[src/rtl/rr_lane_arbiter.sv]
// Round-robin arbiter sharing one fixed-latency single-input/single-output
// resource among NUM_REQ requester lanes, one transaction at a time.
module rr_lane_arbiter #(
  parameter int unsigned NUM_REQ = 4,
  parameter int unsigned DATA_W  = 8,
  parameter int unsigned RES_LAT = 1,
  parameter int unsigned ID_W    = $clog2(NUM_REQ)
) (
  input  logic                        clk,
  input  logic                        rst_n,
  input  logic [NUM_REQ-1:0]          req_valid,
  input  logic [NUM_REQ*DATA_W-1:0]   req_data,
  output logic [NUM_REQ-1:0]          req_ready,
  output logic [NUM_REQ-1:0]          rsp_valid,
  output logic [DATA_W-1:0]           rsp_data,
  output logic                        res_valid,
  output logic [DATA_W-1:0]           res_a,
  input  logic [DATA_W-1:0]           res_y,
  output logic                        busy,
  output logic [ID_W-1:0]             grant_id
);

  localparam int unsigned CNT_W = (RES_LAT > 1) ? $clog2(RES_LAT) : 1;

  typedef enum logic [1:0] {
    IDLE  = 2'd0,
    ISSUE = 2'd1,
    WAIT  = 2'd2,
    RESP  = 2'd3
  } state_e;

  state_e               state_q, state_d;
  logic [CNT_W-1:0]     cnt_q, cnt_d;
  logic                 res_valid_q, res_valid_d;
  logic [DATA_W-1:0]    res_a_q, res_a_d;
  logic [NUM_REQ-1:0]   rsp_valid_q, rsp_valid_d;
  logic [DATA_W-1:0]    rsp_data_q, rsp_data_d;
  logic                 busy_q, busy_d;
  logic [ID_W-1:0]      grant_id_q, grant_id_d;
  logic [ID_W-1:0]      last_grant_q, last_grant_d;

  logic                 any_req;
  logic                 found_hi, found_lo;
  logic [ID_W-1:0]      hi_id, lo_id, win_id;
  logic [DATA_W-1:0]    hi_data, lo_data, win_data;

  assign any_req = |req_valid;

  // Winner: lowest requesting lane above last_grant, else lowest requesting lane (wrap).
  always_comb begin
    found_hi = 1'b0;
    found_lo = 1'b0;
    hi_id    = '0;
    lo_id    = '0;
    hi_data  = '0;
    lo_data  = '0;
    for (int i = 0; i < NUM_REQ; i++) begin
      if (req_valid[i]) begin
        if (!found_hi && (ID_W'(i) > last_grant_q)) begin
          found_hi = 1'b1;
          hi_id    = ID_W'(i);
          hi_data  = req_data[i*DATA_W +: DATA_W];
        end
        if (!found_lo) begin
          found_lo = 1'b1;
          lo_id    = ID_W'(i);
          lo_data  = req_data[i*DATA_W +: DATA_W];
        end
      end
    end
    win_id   = found_hi ? hi_id   : lo_id;
    win_data = found_hi ? hi_data : lo_data;
  end

  // Next-state and registered-output logic.
  always_comb begin
    state_d      = state_q;
    cnt_d        = cnt_q;
    res_valid_d  = 1'b0;
    res_a_d      = res_a_q;
    rsp_valid_d  = '0;
    rsp_data_d   = rsp_data_q;
    grant_id_d   = grant_id_q;
    last_grant_d = last_grant_q;
    req_ready    = '0;

    case (state_q)
      IDLE: begin
        if (any_req) begin
          req_ready   = NUM_REQ'(1) << win_id;
          res_a_d     = win_data;
          grant_id_d  = win_id;
          res_valid_d = 1'b1;
          state_d     = ISSUE;
        end
      end
      ISSUE: begin
        cnt_d   = CNT_W'(RES_LAT - 1);
        state_d = WAIT;
      end
      WAIT: begin
        if (cnt_q == '0) begin
          rsp_data_d  = res_y;
          rsp_valid_d = NUM_REQ'(1) << grant_id_q;
          state_d     = RESP;
        end else begin
          cnt_d = cnt_q - CNT_W'(1);
        end
      end
      RESP: begin
        last_grant_d = grant_id_q;
        state_d      = IDLE;
      end
      default: state_d = IDLE;
    endcase

    busy_d = (state_d != IDLE);
  end

  always_ff @(posedge clk or negedge rst_n) begin
    if (!rst_n) begin
      state_q      <= IDLE;
      cnt_q        <= '0;
      res_valid_q  <= 1'b0;
      res_a_q      <= '0;
      rsp_valid_q  <= '0;
      rsp_data_q   <= '0;
      busy_q       <= 1'b0;
      grant_id_q   <= '0;
      last_grant_q <= ID_W'(NUM_REQ - 1);
    end else begin
      state_q      <= state_d;
      cnt_q        <= cnt_d;
      res_valid_q  <= res_valid_d;
      res_a_q      <= res_a_d;
      rsp_valid_q  <= rsp_valid_d;
      rsp_data_q   <= rsp_data_d;
      busy_q       <= busy_d;
      grant_id_q   <= grant_id_d;
      last_grant_q <= last_grant_d;
    end
  end

  assign rsp_valid = rsp_valid_q;
  assign rsp_data  = rsp_data_q;
  assign res_valid = res_valid_q;
  assign res_a     = res_a_q;
  assign busy      = busy_q;
  assign grant_id  = grant_id_q;

endmodule

[config.mk]
export PLATFORM = asap7
export DESIGN_NAME = rr_lane_arbiter
export DESIGN_NICKNAME = d
export VERILOG_FILES = /design/src/rtl/rr_lane_arbiter.sv
export SDC_FILE = /design/constraint.sdc
export NUM_CORES = 1
export LEC_CHECK = 0
export ABC_CLOCK_PERIOD_IN_PS = 220
export BUFFER_PORTS_ARGS = -buffer_cell BUFx3_ASAP7_75t_R
export CAP_MARGIN = 20
export CORE_ASPECT_RATIO = 1.75
export CORE_MARGIN = 1
export CORE_UTILIZATION = 45
export CORNER = BC
export CTS_BUF_LIST = BUFx16f_ASAP7_75t_R
export CTS_CLUSTER_DIAMETER = 5
export DETAILED_ROUTE_END_ITERATION = 16
export PLACE_DENSITY_LB_ADDON = 0.3
export SETUP_SLACK_MARGIN = 2.0
export SYNTH_ARGS = -nofsm -noshare
export SYNTH_HDL_FRONTEND = slang
export SYNTH_SLANG_ARGS = --single-unit
[constraint.sdc]
# times in ps, capacitances in fF
create_clock -name clk -period 220 [get_ports clk]
set_input_delay 44 -clock clk [delete_from_list [all_inputs] [get_ports clk]]
set_output_delay 44 -clock clk [all_outputs]
set_load 0.5 [all_outputs]
; Yosys cells after proc, flatten, opt, wreduce, memory -nomap -nowiden
; Index checks and enable logic that the tools add are counted.
[classes]
n_reduce_logical = 10
n_mux = 47
addsub = 1
n_eq_ne = 3
n_lt_le_gt_ge = 3
bitwise = 1
shift = 2
[op_table]
columns = cell, count
row1 = $mux 8, 14
row2 = $mux 2, 11
row3 = $mux 1, 16
row4 = $mux 4, 4
row5 = $pmux 2 s4, 1
row6 = $shl 1x2->4 const A, 2
row7 = $eq 2x2->1 const B, 2
row8 = $gt 2x2->1 const A, 2
row9 = $reduce_and 2->1, 2
row10 = $reduce_bool 2->1, 2
row11 = $reduce_or 4->1, 1
row12 = $eq 2x1->1 const B, 1
row13 = $gt 1x2->1 const A, 1
row14 = $logic_and 1x1->1, 2
row15 = $logic_not 1->1, 2
row16 = $logic_not 2->1, 1
row17 = $pmux 1 s2, 1
row18 = $not 1->1, 1
row19 = $sub 1x1->1 const B, 1
[word_totals]
inputBits = 46
elab_cells = 76
regBits = 29
out_inout_bits = 28

; Logic depth before layout (Yosys ltp)
; Gate-level depths: netlist of the first run.
[depth]
ltp_word = 15
mapped_depth = 7
ltp_nobuf = 5

; Worst setup path after synthesis of the first run
; No wires, ideal clock.
[synth_timing]
path_kind = reg2out
startpoint = register last_grant_q[0]
endpoint = output port req_ready[0]
t_arrival_ps = 161.1
path_buffers = 1
required_ps = 176.0
stages_incl_launch_ff = 7
setup_slack_ps = 14.9
cell_sequence = DFFASRHQNx1 -> AND2x2 -> BUFx3 -> AO21x1 -> AO221x1 -> INVx1 -> AND3x1
[synth_between]
elab_chain_len = 15
elab_cells_between_ends = 23
cone_classes = order compare: 3 / shift: 1 / mux: 15 / reduce/logical: 4
[synth_rtl]
columns = item, line
row1 = from (decl), 40  ; logic [ID_W-1:0] last_grant_q, last_grant_d;
row2 = from (signal assigned), 130  ; last_grant_q <= ID_W'(NUM_REQ - 1);
row3 = from (signal assigned), 140  ; last_grant_q <= last_grant_d;
row4 = $gt 1x2->1, 59  ; if (!found_hi && (ID_W'(i) > last_grant_q)) begin
row5 = $mux 1, 59
row6 = $mux 1, 58  ; if (req_valid[i]) begin
row7 = $logic_not 1->1, 59
row8 = $logic_and 1x1->1, 59
row9 = $mux 1, 59
row10 = $mux 1, 58
row11 = $logic_not 1->1, 59
row12 = $logic_and 1x1->1, 59
row13 = $mux 2 or $mux 1 (tied branches), 59
row14 = $mux 2 or $mux 1 (tied branches), 58
row15 = $mux 2 *, 71  ; win_id = found_hi ? hi_id : lo_id;
row16 = $shl 1x2->4 *, 90  ; req_ready = NUM_REQ'(1) << win_id;
row17 = $mux 4 *, 89  ; if (any_req) begin
row18 = $mux 4 *, 87  ; case (state_q)
row19 = to (decl), 13  ; output logic [NUM_REQ-1:0] req_ready,
; Mark *: on every way between the ends. The rest lies on a longest branch, timed or not.

; Worst setup path after layout of the first run
[layout_timing]
startpoint = register last_grant_q[1]
endpoint = output port req_ready[0]
; The elaborated chain is that of the path after synthesis.

==> results of run 1 <==
## critical path, delay by kind of cell, from the launching register on
kind,cells,cell delay [ps]
buffers and inverters,2,23
AO/OA/AOI/OAI,2,48
AND/OR/NAND/NOR,2,31
flip-flops,1,51
## where the power goes
part           internal, mW  switching (mW)  total [mW]
Clock                 0.126          0.0664       0.193
Sequential            0.329          0.0768       0.406
Combinational         0.359           0.248       0.607
## logic make-up after synthesis
| logic type | Yosys count | share of synthesized area |
|---|---|---|
| compound gates | 66 | 0.2871 |
| simple gates | 60 | 0.2093 |
| buf+inv | 43 | 0.09162 |
| flops | 28 | 0.4042 |
| xor+xnor | 1 | 0.006108 |
| other cells | 1 | 0.001666 |
## flip-flops by register name, indices dropped and copies added (netlist names)
register      cells
res_valid         1
busy              1
grant_id          2
res_a             8
last_grant_q      2
state_q           2
rsp_valid         4
rsp_data          8
## cells in the mapped netlist, types with 3 or more instances
library cell	number	share of area
NOR2x1_ASAP7_75t_R	12	0.040
AO32x1_ASAP7_75t_R	5	0.022
DFFASRHQNx1_ASAP7_75t_R	28	0.40
AND3x1_ASAP7_75t_R	13	0.043
AO221x1_ASAP7_75t_R	15	0.083
AO21x1_ASAP7_75t_R	23	0.077
OA22x2_ASAP7_75t_R	6	0.033
NAND2x1_ASAP7_75t_R	9	0.030
OA21x2_ASAP7_75t_R	13	0.051
BUFx3_ASAP7_75t_R	3	0.010
AND2x2_ASAP7_75t_R	23	0.077
INVx1_ASAP7_75t_R	30	0.050
BUFx2_ASAP7_75t_R	6	0.017
## cell type report
| type | instances | area, sq um |
|---|---|---|
| clock buffer | 3 | 0.9623 |
| clock inverter | 1 | 0.05832 |
| fill | 337 | 19.74 |
| inverter | 32 | 1.443 |
| multi-input combinational | 127 | 13.19 |
| sequential | 28 | 10.61 |
| tap | 74 | 2.158 |
| tie | 28 | 1.225 |
| timing repair buffer | 89 | 7.786 |
## worst paths after layout
check                             endpoint  slack [ps]
setup / recovery              req_ready[0]          -8
hold / removal                rsp_valid[0]          20
setup reg to reg                  res_a[6]          36
hold reg to reg                   res_a[3]          49
max in group asynchronous  last_grant_q[1]         166
min in group clk               rsp_data[6]          27
## per-stage QoR
stage	cells	cell area (sq um)	power, mW	hold slack (ps)
finish	382	37.44	1.205	19.78
global route	382	37.44	1.250	21.78
CTS	379	37.18	1.197	21.03
detailed placement	372	35.90	0.9948	48.29
global placement	372	35.90	0.9892	47.75
floorplan	226	27.44	0.7916	18.21
## per-layer routing
metal	part of all wire	GRT usage
M5	0.056	0.03665
M7	0	0
M2	0.30	0.1403
M6	0	0
M4	0.095	0.03251
M3	0.55	0.1711
## timing repair
action | 4_1_cts | 5_1_grt
pin swaps | 1 | 3
setup buffers | 3 | 3
setup endpoints to repair | 4 | 4
==> metrics.cfg, run 1 <==
[route]
post_drt_via_cell_ratio = 5.720
route.final.wire_length_microns = 576
routed-via-count = 2185
ant_nets = 0
routed-wl-m3_microns = 316
m2Wirelength_microns = 172
final_routed_drc_violation_total = 0
route.m4.wl_microns = 55
drtPass1Iterations = 3
post_drt_wl_per_cell_microns = 1.508
detail_route.iter0.violations = 80

[synthesis]
syn_avg_cell_area_sq_um = 0.1320
ys_seq_area_frac = 0.4042
syn-cell-area_sq_um = 26.26
synthArstFlopShare = 1.000
yosys_register_bits = 28
syn-instance-count = 199
synth.lib_cells_used.distinct = 26
yosys_warnings = 1
postSynth.topFlopCell = DFFASRHQNx1_ASAP7_75t_R

[floorplan]
core_area_sq_um = 57.18
die-height_microns = 12.11
die-area_sq_um = 94.10
ios = 74
num_rows = 37
die_width_microns = 7.774
initial_core_utilization = 0.4592

[layout]
final_common_cell = BUFx3_ASAP7_75t_R
post-route-util = 0.6548
diodes = 0
layout.nets = 355
drive_above_1_share = 0.4578
syn_to_final_growth_pct = 42.59
layout.cells.most_common_list = 89 x BUFx3_ASAP7_75t_R, 30 x INVx1_ASAP7_75t_R, 28 x DFFASRHQNx1_ASAP7_75t_R, 28 x TIEHIx1_ASAP7_75t_R

[critical_path]
cp-start-kind = flip-flop
crit_path_top_delay_cell = DFFASRHQNx1_ASAP7_75t_R
reg2reg_from = last_grant_q[0]
crit_required_ps = 176
timing.critical_path.to_type = primary output
largest_fanout_on_the_critical_path = 4
worstPathArrival_ps = 184
critPathMaxStageDelay_ps = 51
timing.critical_path.cells = NAND2x1 -> AO22x1 -> AO221x1 -> INVx1 -> AND3x1 -> BUFx3
worstRegToRegCells = 6
timing.setup.critical_path_class = flip-flop to primary output
crit_start = last_grant_q[1]

[power]
power_density_mw_per_mm2 = 32180
cellLeakagePower_nw = 19.61
irDropWorstVdd_mv = 16.80

[timing]
timing.final.crit_period_ps = 227.6
skew_ps = 1.376
fin_ws_ps = -7.576
setup_violations = 4
fin_setup_tns_ps = -20.31
final.period_utilization = 1.034
max_freq_ghz = 4.394
slew_headroom = 0.7846
setup_repair_after_global_routing_missed_its_margin = true
finalHoldViolCount = 0
worst_pin_slew_ps = 68.93
maxSlewViolCount = 0

[status]
violations = negative setup slack
status = finished with violations

[global_route]
first_global_vias = 2171
grt_pass1_wl_microns = 952
grtUsageTotal = 0.07824
grt.overflow.total = 0
maximum_number_of_pins_on_one_net_before_global_route_repair = 29

[clock_network]
cts_root_buf = BUFx16f_ASAP7_75t_R
htree_levels = 1
numCtsBuffers = 3
tritoncts = done
worst_setup_hold_path_clk_slew_ps = 9
worstSkewPairLatency_ps = 29
cts.sinks = 28
cts-root-to-sink-buffers = 2
ctsResizeCount = 0
post_cts_hold_buffer_count = 0

[placement]
pre_cts_ws_ps = 6.830
port-buffer-count = 73
final_wtd_congestion = 0.5377
dpl.hpwl_microns = 483.3

[flow_run]
cap_viol_max_count = 0

[hold_path]
hp-class = input pin to asynchronous set/reset pin

Power figures use the tool's default switching activity.
==> inputs of run 2 (changes only) <==
CORE_ASPECT_RATIO = not set   (was 1.75)
CORE_UTILIZATION = 51   (was 45)
==> run 2 against run 1 <==
Compared with the run above:
- the flow still finishes with violations (negative setup slack)
- worst setup slack barely moved
- first-iteration DRC count fell by 13%
- cell count fell by 6.0%
- die area fell by 11%
- core utilization rose by 7.9 points
- wire length rose by 2.6%
- final area fell by 1.9%
- highest routed layer unchanged
==> metrics.cfg, run 2 (synthesis results as in run 1) <==
[status]
status = finished with violations
violations = negative setup slack

[critical_path]
timing.critical_path.to_type = primary output
timing.setup.critical_path_class = flip-flop to primary output
timing.critical_path.cells = NAND2x1 -> AO22x1 -> AO221x1 -> INVx1 -> AND3x1 -> BUFx3
critical-path-top-delay-family = flip-flops
cp-start-kind = flip-flop
largest_fanout_on_the_critical_path = 4  ; unchanged
critical_path.n_buffers_inverters = 2  ; unchanged
crit_required_ps = 176  ; about the same
critPathMaxStageDelay_ps = 51  ; about the same
worstPathArrival_ps = 184  ; about the same
crit_path_top_delay_cell = DFFASRHQNx1_ASAP7_75t_R

[global_route]
maximum_number_of_pins_on_one_net_before_global_route_repair = 29  ; unchanged
grtUsageTotal = 0.08883  ; +0.01059
grt.overflow.total = 0  ; unchanged
first_global_vias = 2226  ; +2.5%
grt.m3_usage = 0.1733  ; +0.002203
groute.layer.m2.usage = 0.1911  ; +0.05086
grt_most_used_layer = M2
grt_pass1_wl_microns = 986  ; +3.6%
m4_usage = 0.02443  ; -0.008080

[floorplan]
die-height_microns = 9.175  ; -24%
core_area_sq_um = 50.04  ; -12%
num_rows = 26  ; -30%
ios = 74  ; unchanged
die-area_sq_um = 84.18  ; -11%
initial_core_utilization = 0.5248  ; +0.06556
die_width_microns = 9.175  ; +18%

[timing]
fin_setup_tns_ps = -16.83  ; +3.471 ps
setup_repair_after_global_routing_missed_its_margin = true
max_freq_ghz = 4.394  ; about the same
worst_pin_slew_ps = 77.02  ; +8.095 ps
slew_headroom = 0.7593  ; -0.02530
holdWs_ps = 16.76  ; -3.023 ps
setup_violations = 4  ; unchanged
maxSlewViolCount = 0  ; unchanged
timing.final.crit_period_ps = 227.6  ; +0.01707 ps
finalHoldViolCount = 0  ; unchanged
final.period_utilization = 1.035  ; about the same
skew_ps = 2.793  ; +1.417 ps
fin_ws_ps = -7.593  ; -0.01707 ps

[clock_network]
worst_setup_hold_path_clk_slew_ps = 11  ; +2 ps
htree_levels = 1  ; unchanged
post_cts_hold_buffer_count = 0  ; unchanged
ctsResizeCount = 0  ; unchanged
numCtsBuffers = 3  ; unchanged
cts.sinks = 28  ; unchanged
tritoncts = done
cts_root_buf = BUFx16f_ASAP7_75t_R
worstSkewPairLatency_ps = 30  ; about the same
cts-root-to-sink-buffers = 2  ; unchanged

[placement]
port-buffer-count = 73  ; unchanged
pre_cts_ws_ps = 12.34  ; +5.508 ps
final_wtd_congestion = 0.5237  ; -2.6%
dpl.hpwl_microns = 462.5  ; -4.3%

[route]
post_drt_wl_per_cell_microns = 1.646  ; +9.2%
ant_nets = 0  ; unchanged
drtPass1Iterations = 4  ; +1
routed-via-count = 2284  ; +4.5%
final_routed_drc_violation_total = 0  ; unchanged
detail_route.iter0.violations = 70  ; -13%
post_drt_via_cell_ratio = 6.362  ; +11%
route.final.wire_length_microns = 591  ; +2.6%

[layout]
diodes = 0  ; unchanged
layout.nets = 354  ; -0.28%
layout.cells.most_common_list = 88 x BUFx3_ASAP7_75t_R, 30 x INVx1_ASAP7_75t_R, 28 x DFFASRHQNx1_ASAP7_75t_R, 28 x TIEHIx1_ASAP7_75t_R
drive_above_1_share = 0.4560  ; -0.001766
n_fill_cell = 265  ; -21%
post-route-util = 0.7340  ; +0.07921
final_common_cell = BUFx3_ASAP7_75t_R
syn_to_final_growth_pct = 39.86

[flow_run]
cap_viol_max_count = 0  ; unchanged

[hold_path]
hp-class = input pin to asynchronous set/reset pin

[power]
total_power_mw = 1.204  ; about the same
irDropWorstVdd_mv = 7.903  ; -53%
power_density_mw_per_mm2 = 32780  ; +1.9%
cellLeakagePower_nw = 19.57  ; -0.24%

==> run 2: repair_timing <==
item | in CTS | in global routing
pin swaps | 1 | 3
setup buffers | 4 | 2
setup endpoints to repair | 4 | 4
==> run 2: path summary, 6_finish.rpt <==
check | start | endpoint | slack (ps) | depth (start not counted)
max in group asynchronous | rst_n | last_grant_q[0] | 160 | 1
max | last_grant_q[1] | req_ready[0] | -8 | 6
min reg2reg | grant_id[0] | last_grant_q[0] | 47 | 1
min | rst_n | res_a[6] | 17 | 1
max reg2reg | last_grant_q[0] | res_a[6] | 33 | 6
min in group clk | res_y[2] | rsp_data[2] | 24 | 2
==> run 2: worst register-to-register path, stage delays in order (launching register included) <==
cell                     delay, ps
DFFASRHQNx1_ASAP7_75t_R         45
AND2x2_ASAP7_75t_R              21
BUFx3_ASAP7_75t_R               19
OA21x2_ASAP7_75t_R              20
NOR2x1_ASAP7_75t_R              21
AO221x1_ASAP7_75t_R             31
OA21x2_ASAP7_75t_R              16
==> run 2: area by class of cell <==
type                    count  area (sq um)  share of cell area
inverters                  32         1.443             0.03930
repair buffers             88         7.698              0.2096
flip-flops and latches     28         10.61              0.2890
multi-input cells         127         13.19              0.3593
well taps                  52         1.516             0.04129
clock inverters             1       0.07290            0.001985
clock buffers               3        0.9623             0.02620
tie cells                  28         1.225             0.03335
==> run 2: report_power, final <==
group	internal (mW)	switching, mW	total [mW]
registers	0.328	0.0757	0.404
clock network	0.127	0.0698	0.197
logic	0.354	0.249	0.603
total	0.810	0.394	1.20
==> run 2: through the flow <==
stage | cell area (sq um) | std cells
after floorplan | 27.44 | 226
after global placement | 35.17 | 349
after detailed placement | 35.17 | 349
after CTS | 36.55 | 357
after global routing | 36.73 | 359
final | 36.73 | 359
==> run 2: routing by layer <==
layer  share of wire  wire, microns
M7                 0              0
M6                 0              0
M5             0.074             44
M4              0.12             70
M3              0.48            284
M2              0.32            192
